$ cat src/rtl/proc_status_reg_if.sv
// 6502 status-register bundle: ALU results and microcode flag controls in, P images out.
// Latency: none; wires only.
// Backpressure: none; every control is sampled on every clock edge.
interface proc_status_reg_if;
  logic [7:0] alu_Y;
  logic       alu_carry_out;
  logic       alu_overflow;
  logic [7:0] data_in;
  logic       upd_nz;
  logic       upd_c;
  logic       upd_v;
  logic       bit_op;
  logic [2:0] flag_op;
  logic       load_p;
  logic       irq_entry;
  logic       push_brk;
  logic [7:0] p_out;
  logic [7:0] p_push;
  logic       carry_flag;
  logic       decimal_flag;
  logic       irq_disable;

  // Microcode / datapath side: drives the controls and consumes the flags.
  modport master (
    output alu_Y, alu_carry_out, alu_overflow, data_in,
    output upd_nz, upd_c, upd_v, bit_op, flag_op, load_p, irq_entry, push_brk,
    input  p_out, p_push, carry_flag, decimal_flag, irq_disable
  );

  // Status register side.
  modport slave (
    input  alu_Y, alu_carry_out, alu_overflow, data_in,
    input  upd_nz, upd_c, upd_v, bit_op, flag_op, load_p, irq_entry, push_brk,
    output p_out, p_push, carry_flag, decimal_flag, irq_disable
  );
endinterface

$ cat src/rtl/proc_status_reg.sv
// 6502 processor status register P: six flag flops (N,V,D,I,Z,C) updated by ALU/microcode.
// Latency: flag updates visible one cycle after the controlling edge; p_push tracks push_brk combinationally.
// Backpressure: none; controls are acted on every cycle they are asserted.
module proc_status_reg (
  input  logic               clk,
  input  logic               reset,
  proc_status_reg_if.slave   bus
);

  localparam logic [2:0] FOP_CLC = 3'd1;
  localparam logic [2:0] FOP_SEC = 3'd2;
  localparam logic [2:0] FOP_CLI = 3'd3;
  localparam logic [2:0] FOP_SEI = 3'd4;
  localparam logic [2:0] FOP_CLV = 3'd5;
  localparam logic [2:0] FOP_CLD = 3'd6;
  localparam logic [2:0] FOP_SED = 3'd7;

  logic n_q, v_q, d_q, i_q, z_q, c_q;
  logic n_d, v_d, d_d, i_d, z_d, c_d;
  logic alu_zero;

  assign alu_zero = (bus.alu_Y == 8'h00);

  // Per-flag next state; load_p beats everything, then irq_entry (I only),
  // explicit flag ops, BIT, and finally the plain ALU update strobes.
  always_comb begin
    n_d = n_q;
    v_d = v_q;
    d_d = d_q;
    i_d = i_q;
    z_d = z_q;
    c_d = c_q;

    if (bus.load_p) begin
      n_d = bus.data_in[7];
      v_d = bus.data_in[6];
      d_d = bus.data_in[3];
      i_d = bus.data_in[2];
      z_d = bus.data_in[1];
      c_d = bus.data_in[0];
    end else begin
      // N and Z: BIT takes N from memory but Z from the AND result on alu_Y.
      if (bus.bit_op) begin
        n_d = bus.data_in[7];
        z_d = alu_zero;
      end else if (bus.upd_nz) begin
        n_d = bus.alu_Y[7];
        z_d = alu_zero;
      end

      // V
      if (bus.flag_op == FOP_CLV) begin
        v_d = 1'b0;
      end else if (bus.bit_op) begin
        v_d = bus.data_in[6];
      end else if (bus.upd_v) begin
        v_d = bus.alu_overflow;
      end

      // C
      if (bus.flag_op == FOP_SEC) begin
        c_d = 1'b1;
      end else if (bus.flag_op == FOP_CLC) begin
        c_d = 1'b0;
      end else if (bus.upd_c) begin
        c_d = bus.alu_carry_out;
      end

      // D
      if (bus.flag_op == FOP_SED) begin
        d_d = 1'b1;
      end else if (bus.flag_op == FOP_CLD) begin
        d_d = 1'b0;
      end

      // I: interrupt entry must win over a concurrent CLI.
      if (bus.irq_entry) begin
        i_d = 1'b1;
      end else if (bus.flag_op == FOP_SEI) begin
        i_d = 1'b1;
      end else if (bus.flag_op == FOP_CLI) begin
        i_d = 1'b0;
      end
    end
  end

  // Flag storage; reset clears all flags except I, which comes up set.
  always_ff @(posedge clk) begin
    if (reset) begin
      n_q <= 1'b0;
      v_q <= 1'b0;
      d_q <= 1'b0;
      i_q <= 1'b1;
      z_q <= 1'b0;
      c_q <= 1'b0;
    end else begin
      n_q <= n_d;
      v_q <= v_d;
      d_q <= d_d;
      i_q <= i_d;
      z_q <= z_d;
      c_q <= c_d;
    end
  end

  assign bus.p_out        = {n_q, v_q, 1'b1, 1'b1, d_q, i_q, z_q, c_q};
  assign bus.p_push       = {n_q, v_q, 1'b1, bus.push_brk, d_q, i_q, z_q, c_q};
  assign bus.carry_flag   = c_q;
  assign bus.decimal_flag = d_q;
  assign bus.irq_disable  = i_q;

endmodule

$ cat src/flat_wrapper.sv
// flat-port wrapper written by rule: the top's interface ports become plain ports
module proc_status_reg_flat 
  (clk, reset, bus_alu_Y, bus_alu_carry_out, bus_alu_overflow, bus_data_in, bus_upd_nz, bus_upd_c, bus_upd_v, bus_bit_op, bus_flag_op, bus_load_p, bus_irq_entry, bus_push_brk, bus_p_out, bus_p_push, bus_carry_flag, bus_decimal_flag, bus_irq_disable);
  proc_status_reg_if bus_i ();
  input  logic clk;
  input  logic reset;
  input wire logic [$bits(bus_i.alu_Y)-1:0] bus_alu_Y;
  input wire logic [$bits(bus_i.alu_carry_out)-1:0] bus_alu_carry_out;
  input wire logic [$bits(bus_i.alu_overflow)-1:0] bus_alu_overflow;
  input wire logic [$bits(bus_i.data_in)-1:0] bus_data_in;
  input wire logic [$bits(bus_i.upd_nz)-1:0] bus_upd_nz;
  input wire logic [$bits(bus_i.upd_c)-1:0] bus_upd_c;
  input wire logic [$bits(bus_i.upd_v)-1:0] bus_upd_v;
  input wire logic [$bits(bus_i.bit_op)-1:0] bus_bit_op;
  input wire logic [$bits(bus_i.flag_op)-1:0] bus_flag_op;
  input wire logic [$bits(bus_i.load_p)-1:0] bus_load_p;
  input wire logic [$bits(bus_i.irq_entry)-1:0] bus_irq_entry;
  input wire logic [$bits(bus_i.push_brk)-1:0] bus_push_brk;
  output wire logic [$bits(bus_i.p_out)-1:0] bus_p_out;
  output wire logic [$bits(bus_i.p_push)-1:0] bus_p_push;
  output wire logic [$bits(bus_i.carry_flag)-1:0] bus_carry_flag;
  output wire logic [$bits(bus_i.decimal_flag)-1:0] bus_decimal_flag;
  output wire logic [$bits(bus_i.irq_disable)-1:0] bus_irq_disable;
  assign bus_i.alu_Y = bus_alu_Y;
  assign bus_i.alu_carry_out = bus_alu_carry_out;
  assign bus_i.alu_overflow = bus_alu_overflow;
  assign bus_i.data_in = bus_data_in;
  assign bus_i.upd_nz = bus_upd_nz;
  assign bus_i.upd_c = bus_upd_c;
  assign bus_i.upd_v = bus_upd_v;
  assign bus_i.bit_op = bus_bit_op;
  assign bus_i.flag_op = bus_flag_op;
  assign bus_i.load_p = bus_load_p;
  assign bus_i.irq_entry = bus_irq_entry;
  assign bus_i.push_brk = bus_push_brk;
  assign bus_p_out = bus_i.p_out;
  assign bus_p_push = bus_i.p_push;
  assign bus_carry_flag = bus_i.carry_flag;
  assign bus_decimal_flag = bus_i.decimal_flag;
  assign bus_irq_disable = bus_i.irq_disable;
  proc_status_reg u_core (.clk(clk), .reset(reset), .bus(bus_i));
endmodule
$ cat config.mk
export PLATFORM = ihp-sg13g2
export DESIGN_NAME = proc_status_reg_flat
export DESIGN_NICKNAME = d
export VERILOG_FILES = /design/src/rtl/proc_status_reg_if.sv /design/src/rtl/proc_status_reg.sv /design/src/flat_wrapper.sv
export SDC_FILE = /design/constraint.sdc
export NUM_CORES = 1
export LEC_CHECK = 0
export ABC_CLOCK_PERIOD_IN_PS = 1500
export BUFFER_PORTS_ARGS = -buffer_cell sg13g2_buf_2
export CAP_MARGIN = 10
export CORE_AREA = 25 25 88 91
export CTS_CLUSTER_DIAMETER = 80
export CTS_CLUSTER_SIZE = 6
export DETAILED_ROUTE_END_ITERATION = 16
export DIE_AREA = 0 0 113 116
export HOLD_SLACK_MARGIN = 0.05
export PLACE_DENSITY = 0.51
export SYNTH_ARGS = -nofsm -noshare
export SYNTH_HDL_FRONTEND = slang
export SYNTH_SLANG_ARGS = --single-unit
$ cat constraint.sdc
create_clock -name clk -period 1.5 [get_ports clk]
set_input_delay 0 -clock clk [delete_from_list [all_inputs] [get_ports clk]]
set_output_delay 0 -clock clk [all_outputs]
set_load 0.005 [all_outputs]
==> flow_summary_export.csv, run 1 <==
group,metric,value,unit
run_status,status,"complete, no violations",
floorplan,start_util,0.219,
clocking,cts.repair.resized,0,
clocking,clock-sinks,6,
critical_path,slowest_delay,0.21,ns
critical_path,required,1.51,ns
detailed_routing,via_per_inst,4.63,
detailed_routing,dr.first_iter.drc_count,25,
sta,fin_skew,0,ns
critical_path,critPathLaunchType,"flip-flop",
critical_path,cpLargestDelayFamily,"flip-flops",
detailed_routing,drcViolationCount,0,
finish,diodes,0,
global_routing,overflow,0,
yosys,yosysWarnings,1,
floorplan,core,4010,µm²
critical_path,worst-setup-path-type,"flip-flop to flip-flop",
clocking,clock_latency,0.14,ns
placement,globalplace.congestion,0.580,
pwr,internal_power,0.318,mW
sta,maxSlewViolCount,0,
pwr,p_per_area,316,nW/µm²
clocking,ctsRootBufferMaster,"buf_2",
sta,timing.fmax,1430,MHz
floorplan,taps,0,
placement,dp_hpwl,2.38,mm
critical_path,path_cells,"mux2_1, nand2b_1, nand2b_1, a221oi_1",
global_routing,grt_max_degree,9,
floorplan,die_area,13100,µm²
critical_path,critical_path.max_fanout,4,
clocking,htreeDepth,1,
clocking,numCtsBuffers,3,
sta,fanout_violations,0,
pwr,ir_drop,1.40,mV
yosys,synth-seq-cells,6,
sta,fin_setup_tns,0,ns
finish,final_core_util,0.314,
sta,maxSlewHeadroom,0.933,
job,maxCapViolCount,0,
yosys,ys_seq_area_frac,0.335,
detailed_routing,wl_per_cell,26.4,µm
detailed_routing,drtAntennaViolNets,0,
clocking,tritoncts,"done",
critical_path,cp_num_buf_inv,0,
floorplan,die_w,113,µm
finish,drive_above_1_share,0.462,
sta,min_period,0.697,ns
finish,nNetsFinal,136,
placement,port_buffers,41,
detailed_routing,via_count,481,
pwr,pwr-share-seq,0.575,
hold_path,hold_path_class,"input port to flip-flop",
sta,timing.final.crit_share,0.465,
sta,hold_viol_final,0,
critical_path,crit_slowest_cell,"dfrbpq_1",
global_routing,antenna_found_initial,0,
critical_path,worstPathArrival,0.71,ns
clocking,clk_path_buf_depth,2,
yosys,synth_area,876,µm²
pwr,switching_power,0.0807,mW
finish,syn2layout_area_growth,43.9,%
sta,worst_slew_pin_slew,0.169,ns
floorplan,io_pins,49,
pwr,p_leak,178,nW
sta,rsz0062_at_grt,"no",
clocking,clk_pin_slew,0.05,ns
yosys,postSynthCellCount,63,
pwr,p_comb_frac,0.225,
global_routing,grt_pass1_vias,518,
finish,fillers,285,
yosys,syn_area_per_cell,13.9,µm²
sta,setup_violations,0,
floorplan,die_h,116,µm
pwr,switching_share,0.202,
global_routing,grt_first_pass_wirelength,3.72,mm
floorplan,std_cell_rows,17,
yosys,synth_flop_cell,"dfrbpq_1",
detailed_routing,routed_wl,2.75,mm
global_routing,grt_util_all_layers,0.0275,
critical_path,crit_path_end_kind,"flip-flop",
pwr,p_clk_frac,0.200,
yosys,yosysUniqueCellTypes,22,
detailed_routing,drtPass1Iterations,3,
critical_path,crit_top_cell,"nand2b_1",
[what timing repair did]
action | CTS | global route
hold endpoints to repair | 6 | 0
hold buffers | 5 | 0
setup buffers | 0 | 0
[power by group through the flow]
stage	Sequential (mW)	Clock (mW)	Combinational, mW
6_report	0.229	0.0798	0.0898
5_1_grt	0.230	0.0923	0.0991
4_1_cts	0.229	0.0843	0.0909
3_5_place_dp	0.232	0	0.0823
3_3_place_gp	0.232	0	0.0812
2_1_floorplan	0.231	0	0.0450
[flip-flops by register name, indices dropped and copies added (netlist names)]
name	count
u_core.bus.carry_flag	1
u_core.bus.decimal_flag	1
u_core.bus.irq_disable	1
u_core.n_q	1
u_core.v_q	1
u_core.z_q	1
[kinds of logic (layout without fill, tap and decap cells)]
kind of cell	after synthesis	after routing	share of synthesized area
AO/OA/AOI/OAI	11	11	0.132
buffers and inverters	20	53	0.203
flip-flops	6	6	0.335
multiplexers	4	4	0.0828
other	1	9	0.00828
AND/OR/NAND/NOR	21	21	0.238
[stage by stage]
stage                     power, mW  instance area (µm²)  setup WS (ns)  std cells  hold slack, ns
final                         0.399                 1260          0.803        104          0.0760
after global routing          0.422                 1260          0.760        104          0.0880
after CTS                     0.404                 1260          0.793        104          0.0776
after detailed placement      0.314                 1150          0.750         96       0.0000267
after global placement        0.313                 1150          0.753         96       0.0000267
after floorplan               0.276                  934          0.849         71          0.0527
[Yosys cell counts, drive strengths merged, types with 2 or more instances]
library cell / count / area (µm²)
dfrbpq: 6 / 294
nand2b: 6 / 54.4
o21ai: 2 / 18.1
or2: 2 / 20.0
nor3: 3 / 34.5
nor2: 5 / 39.9
inv: 3 / 16.3
a21oi: 5 / 45.4
buf: 17 / 161
nand3: 2 / 18.1
a221oi: 2 / 29.0
mux2: 4 / 72.6
[path summary, 6_finish.rpt]
path / startpoint / endpoint / slack, ns / cells past startpoint
worst max-delay path: u_core.bus.carry_flag / u_core.bus.carry_flag / 0.80 / 4
worst min-delay path: bus_alu_Y[3] / u_core.z_q / 0.08 / 4
worst max register to register: u_core.bus.carry_flag / u_core.bus.carry_flag / 0.80 / 4
worst min register to register: u_core.z_q / u_core.z_q / 0.37 / 2
[layout make-up]
class	instances	area, µm²	area share
clock buffer	3	27.2	0.0216
inverter	3	16.3	0.0129
multi-input combinational	36	397	0.315
sequential	6	294	0.233
tie	9	65.3	0.0518
timing repair buffer	47	461	0.365
[cells in the final DEF, fill, tap and decap left out, drive strengths merged]
cell / count
mux2: 4
nand3b: 1
dfrbpq: 6
buf: 45
or2: 2
inv: 3
nor2: 5
tiehi: 9
nand2b: 6
nand3: 2
nor3: 3
nand2: 1
a221oi: 2
dlygate4sd3: 5
a21o: 1
a21oi: 5
o21ai: 2
nor4: 1
a22oi: 1
[routing by layer]
metal	routed length [µm]	vias to the layer above	GRT usage
Metal2	1360	204	0.0615
Metal5	0	-	0
Metal4	1	0	0
Metal1	-	275	-
Metal3	1390	2	0.0493
[worst reg2reg max path: stages (launching register included)]
cell      delay [ns]
dfrbpq_1        0.21
mux2_1          0.12
nand2b_1        0.07
nand2b_1        0.06
a221oi_1        0.11
Note: power is estimated with default switching activity, not from simulation.
==> run 2, diff against run 1 <==
- ABC_CLOCK_PERIOD_IN_PS: 1500 -> 800
- clock period: 1.5 -> 0.8 ns (I/O delays scaled with it)
==> flow_summary_export.csv, run 2 (synthesis results as in run 1) <==
group,metric,value,unit
finish,final_cell_mix,"44 x buf_2, 9 x tiehi, 6 x nand2b_1",
floorplan,start_util,0.219,
sta,hold_viol_final,0,
floorplan,core,4010,µm²
placement,port_buffers,41,
detailed_routing,metal4_length,18,µm
critical_path,crit_start,"u_core.bus.carry_flag",
critical_path,slowest_delay,0.21,ns
global_routing,grt_pass1_vias,513,
clocking,post_cts.repair.setup_buffers,0,
sta,maxSlewViolCount,0,
clocking,clk_pin_slew,0.05,ns
sta,worst_slew_pin_slew,0.124,ns
floorplan,die_w,113,µm
finish,drive_above_1_share,0.467,
detailed_routing,via_per_inst,4.80,
clocking,numCtsBuffers,3,
sta,fanout_violations,0,
critical_path,required,0.81,ns
detailed_routing,dr.first_iter.drc_count,21,
floorplan,die_h,116,µm
sta,timing.fmax,1380,MHz
clocking,clk_path_buf_depth,2,
hold_path,hold_path_class,"input port to flip-flop",
finish,final_common_cell,"buf_2",
critical_path,crit_slowest_cell,"dfrbpq_2",
floorplan,taps,0,
detailed_routing,dr.max_layer_used,"Metal4",
clocking,clock_latency,0.15,ns
detailed_routing,drcViolationCount,0,
detailed_routing,wl_metal3,1.45,mm
sta,timing.final.crit_share,0.907,
sta,min_period,0.726,ns
finish,syn2layout_area_growth,44.9,%
clocking,ctsRootBufferMaster,"buf_2",
critical_path,cpLargestDelayFamily,"flip-flops",
pwr,ir_drop,4.77,mV
sta,fin_skew,0,ns
clocking,clock-sinks,6,
critical_path,worst-setup-path-type,"flip-flop to flip-flop",
floorplan,io_pins,49,
pwr,total_power,0.756,mW
pwr,p_per_area,595,nW/µm²
global_routing,grt_max_degree,9,
critical_path,crit_top_cell,"nand2b_1",
floorplan,die_area,13100,µm²
job,maxCapViolCount,0,
critical_path,r2r-start,"u_core.bus.carry_flag",
detailed_routing,wl_per_cell,26.3,µm
critical_path,worstPathArrival,0.74,ns
finish,nNetsFinal,137,
critical_path,critPathLaunchType,"flip-flop",
sta,setup_violations,0,
critical_path,cp_num_buf_inv,0,
critical_path,path_cells,"mux2_1, nand2b_1, nand2b_1, a221oi_1",
placement,dp_hpwl,2.35,mm
finish,fillers,285,
floorplan,std_cell_rows,17,
run_status,status,"complete, no violations",
clocking,tritoncts,"done",
sta,maxSlewHeadroom,0.951,
global_routing,grt_util_all_layers,0.0277,
global_routing,grt_first_pass_wirelength,3.76,mm
hold_path,worstHoldStart,"bus_alu_Y[3]",
global_routing,antenna_found_initial,0,
sta,fin_hold_ws,0.0754,ns
critical_path,critical_path.max_fanout,4,
pwr,p_leak,176,nW
finish,layoutNonFillerInstCount,105,
critical_path,crit_path_end_kind,"flip-flop",
detailed_routing,drtAntennaViolNets,0,
detailed_routing,via_count,504,
global_routing,overflow,0,
clocking,htreeDepth,1,
placement,place_inst,97,
detailed_routing,wl_metal2,1.30,mm
finish,diodes,0,
placement,globalplace.congestion,0.578,
detailed_routing,routed_wl,2.76,mm
detailed_routing,drtPass1Iterations,4,
-- run 2: cell types whose count changed in the layout (fill, tap and decap cells not counted), sizes merged --
cell,change
buf,+1
-- run 2: final cells by class --
cell class,count,area (µm²),share of cell area
Multi-Input combinational cell,36,397,0.313
Inverter,3,16.3,0.0129
Sequential cell,6,296,0.233
Timing Repair Buffer,48,468,0.369
Clock buffer,3,27.2,0.0214
Tie cell,9,65.3,0.0514
-- run 2: layer usage --
metal / vias to the layer above / GRT usage
Metal1: 278 / -
Metal2: 224 / 0.0601
Metal3: 2 / 0.0512
Metal4: 0 / 0
Metal5: - / 0
-- run 2: path summary, 6_finish.rpt --
| kind | to | slack [ns] | cells past startpoint |
|---|---|---|---|
| setup / recovery | u_core.bus.carry_flag | 0.07 | 4 |
| hold / removal | u_core.z_q | 0.08 | 4 |
| setup reg to reg | u_core.bus.carry_flag | 0.07 | 4 |
| hold reg to reg | u_core.z_q | 0.36 | 2 |
-- run 2: metrics by stage --
| step | TNS [ns] | cell area, µm² | utilization | worst slack, ns |
|---|---|---|---|---|
| finish | 0 | 1270 | 0.317 | 0.0742 |
| global route | -0.00804 | 1270 | 0.317 | -0.00804 |
| CTS | 0 | 1270 | 0.316 | 0.0677 |
| detailed placement | 0 | 1160 | 0.289 | 0.0914 |
| global placement | 0 | 1160 | 0.289 | 0.130 |
| floorplan | 0 | 934 | - | 0.149 |
-- run 2: where the power goes --
part | internal (mW) | total [mW] | switching, mW
Clock | 0.0740 | 0.154 | 0.0799
Combinational | 0.102 | 0.170 | 0.0679
Sequential | 0.422 | 0.432 | 0.00952
Total | 0.598 | 0.756 | 0.157
-- run 2: timing repair --
action,4_1_cts,5_1_grt
hold buffers,5,0
resized for setup,0,1
endpoints found under the hold margin,6,0
endpoints found under the setup margin,0,1
-- run 2: tightest hold or removal path: stages --
cell,delay (ns)
buf_2,0.05
nor2_1,0.03
nand3_1,0.04
a221oi_1,0.07
==> run 3, diff against run 2 <==
- CAP_MARGIN: 10 -> 20
- CTS_BUF_LIST: unset -> sg13g2_buf_16
==> flow_summary_export.csv, run 3 (synthesis results as in run 1) <==
group,metric,value,unit
sta,setup_violations,0,
finish,final_area,1310,µm²
placement,port_buffers,41,
sta,rsz0062_at_grt,"no",
sta,maxSlewHeadroom,0.953,
finish,multi_input_area,397,µm²
pwr,p_per_area,965,nW/µm²
job,maxCapViolCount,0,
pwr,ir_drop,3.67,mV
floorplan,die_w,113,µm
clocking,ctsRootBufferMaster,"buf_16",
hold_path,worstHoldStart,"reset",
sta,min_period,0.719,ns
sta,fanout_violations,0,
floorplan,die_area,13100,µm²
clocking,numCtsBuffers,3,
critical_path,crit_top_cell,"nand2b_1",
detailed_routing,wl_per_cell,26.3,µm
global_routing,grt_pass1_vias,487,
critical_path,slowest_delay,0.19,ns
sta,timing.final.crit_share,0.899,
critical_path,path_cells,"mux2_1, nand2b_1, nand2b_1, a221oi_1",
finish,seqCellArea,296,µm²
critical_path,crit_slowest_cell,"dfrbpq_2",
global_routing,grt_first_pass_wirelength,3.64,mm
critical_path,worstPathArrival,0.69,ns
clocking,clk_pin_slew,0.02,ns
detailed_routing,via_per_inst,4.74,
critical_path,critPathLaunchType,"flip-flop",
pwr,p_leak,175,nW
hold_path,holdPathStages,2,
clocking,clock_latency,0.12,ns
finish,fillers,282,
placement,dp_hpwl,2.35,mm
finish,syn2layout_area_growth,49.9,%
critical_path,critical_path.max_fanout,4,
sta,timing.fmax,1390,MHz
global_routing,grt_util_all_layers,0.0263,
clocking,tritoncts,"done",
sta,hold_viol_final,0,
finish,final_cell_mix,"41 x buf_2, 9 x tiehi, 6 x nand2b_1",
clocking,htreeDepth,1,
finish,nNetsFinal,133,
critical_path,reg2reg_setup_slack,0.08,ns
critical_path,crit_start,"u_core.bus.carry_flag",
critical_path,r2r_end,"u_core.bus.carry_flag",
clocking,clk_path_buf_depth,2,
critical_path,crit_path_end_kind,"flip-flop",
hold_path,hold_path_class,"input port to flip-flop",
finish,diodes,0,
sta,maxSlewViolCount,0,
placement,place_area,1160,µm²
detailed_routing,drtPass1Iterations,4,
clocking,clock-sinks,6,
critical_path,required,0.77,ns
global_routing,overflow,0,
floorplan,io_pins,49,
critical_path,worst-setup-path-type,"flip-flop to flip-flop",
finish,final_common_cell,"buf_2",
hold_path,holdPathEnd,"u_core.bus.decimal_flag",
detailed_routing,dr.first_iter.drc_count,29,
sta,worst_slew_pin_slew,0.117,ns
finish,drive_above_1_share,0.485,
floorplan,std_cell_rows,17,
critical_path,cp_num_buf_inv,0,
clocking,post_cts.repair.setup_buffers,0,
detailed_routing,drcViolationCount,0,
detailed_routing,routed_wl,2.66,mm
detailed_routing,drtAntennaViolNets,0,
critical_path,cpLargestDelayFamily,"flip-flops",
sta,fin_skew,0,ns
detailed_routing,via_count,479,
critical_path,r2r-start,"u_core.bus.carry_flag",
global_routing,antenna_found_initial,0,
sta,fin_setup_tns,0,ns
floorplan,core,4010,µm²
floorplan,start_util,0.219,
placement,globalplace.congestion,0.578,
floorplan,die_h,116,µm
critical_path,rr_worst_depth,4,
run_status,status,"complete, no violations",
floorplan,taps,0,
global_routing,grt_max_degree,9,
==> run 3: changes by cell type in the layout (fill, tap and decap cells not counted) <==
cell | before | now
buf_2 | 44 | 41
dlygate4sd3_1 | 5 | 1
buf_16 | 0 | 3
==> run 3: per-layer routing <==
metal	share of wire	up-vias	wire length [µm]	GRT usage
Metal5	0	-	0	0
Metal4	0	0	0	0
Metal3	0.53	0	1420	0.0496
Metal2	0.47	206	1240	0.0559
Metal1	-	273	-	-
==> run 3: timing repair <==
| item | CTS | global route |
|---|---|---|
| resized for setup | 0 | 1 |
| endpoints found under the hold margin | 1 | 0 |
| setup endpoints to repair | 0 | 1 |
| hold buffers | 1 | 0 |
==> run 3: layout make-up <==
cell class / instances / area share
tie: 9 / 0.0497
multi-input combinational: 36 / 0.302
timing repair buffer: 44 / 0.307
sequential: 6 / 0.225
clock buffer: 3 / 0.104
inverter: 3 / 0.0124
==> run 3: worst max path at each step <==
stage                                  endpoint  cells past startpoint
after floorplan           u_core.bus.carry_flag                      4
after CTS                 u_core.bus.carry_flag                      4
after global routing      u_core.bus.carry_flag                      4
after detailed placement  u_core.bus.carry_flag                      4
after global placement    u_core.bus.carry_flag                      4
final                     u_core.bus.carry_flag                      4
==> run 3: metrics by stage <==
stage | instances | utilization | hold slack (ns) | setup slack, ns | power [mW]
final | 101 | 0.328 | 0.0606 | 0.0812 | 1.27
after global routing | 101 | 0.328 | 0.0744 | 0.00336 | 1.31
after CTS | 101 | 0.327 | 0.0596 | 0.0773 | 1.27
after detailed placement | 97 | 0.289 | 0.0000267 | 0.0914 | 0.590
after global placement | 97 | 0.289 | 0.0000267 | 0.130 | 0.588
after floorplan | 71 | - | 0.0527 | 0.149 | 0.517
==> run 3: power by group <==
group          switching (mW)  internal (mW)  total, mW
sequential            0.00931          0.425      0.434
combinational          0.0658         0.0918      0.158
clock                   0.132          0.544      0.676
total                   0.207           1.06       1.27
==> run 3: worst register-to-register path: stages (launching register included) <==
cell,delay [ns]
dfrbpq_2,0.19
mux2_1,0.11
nand2b_1,0.07
nand2b_1,0.06
a221oi_1,0.14
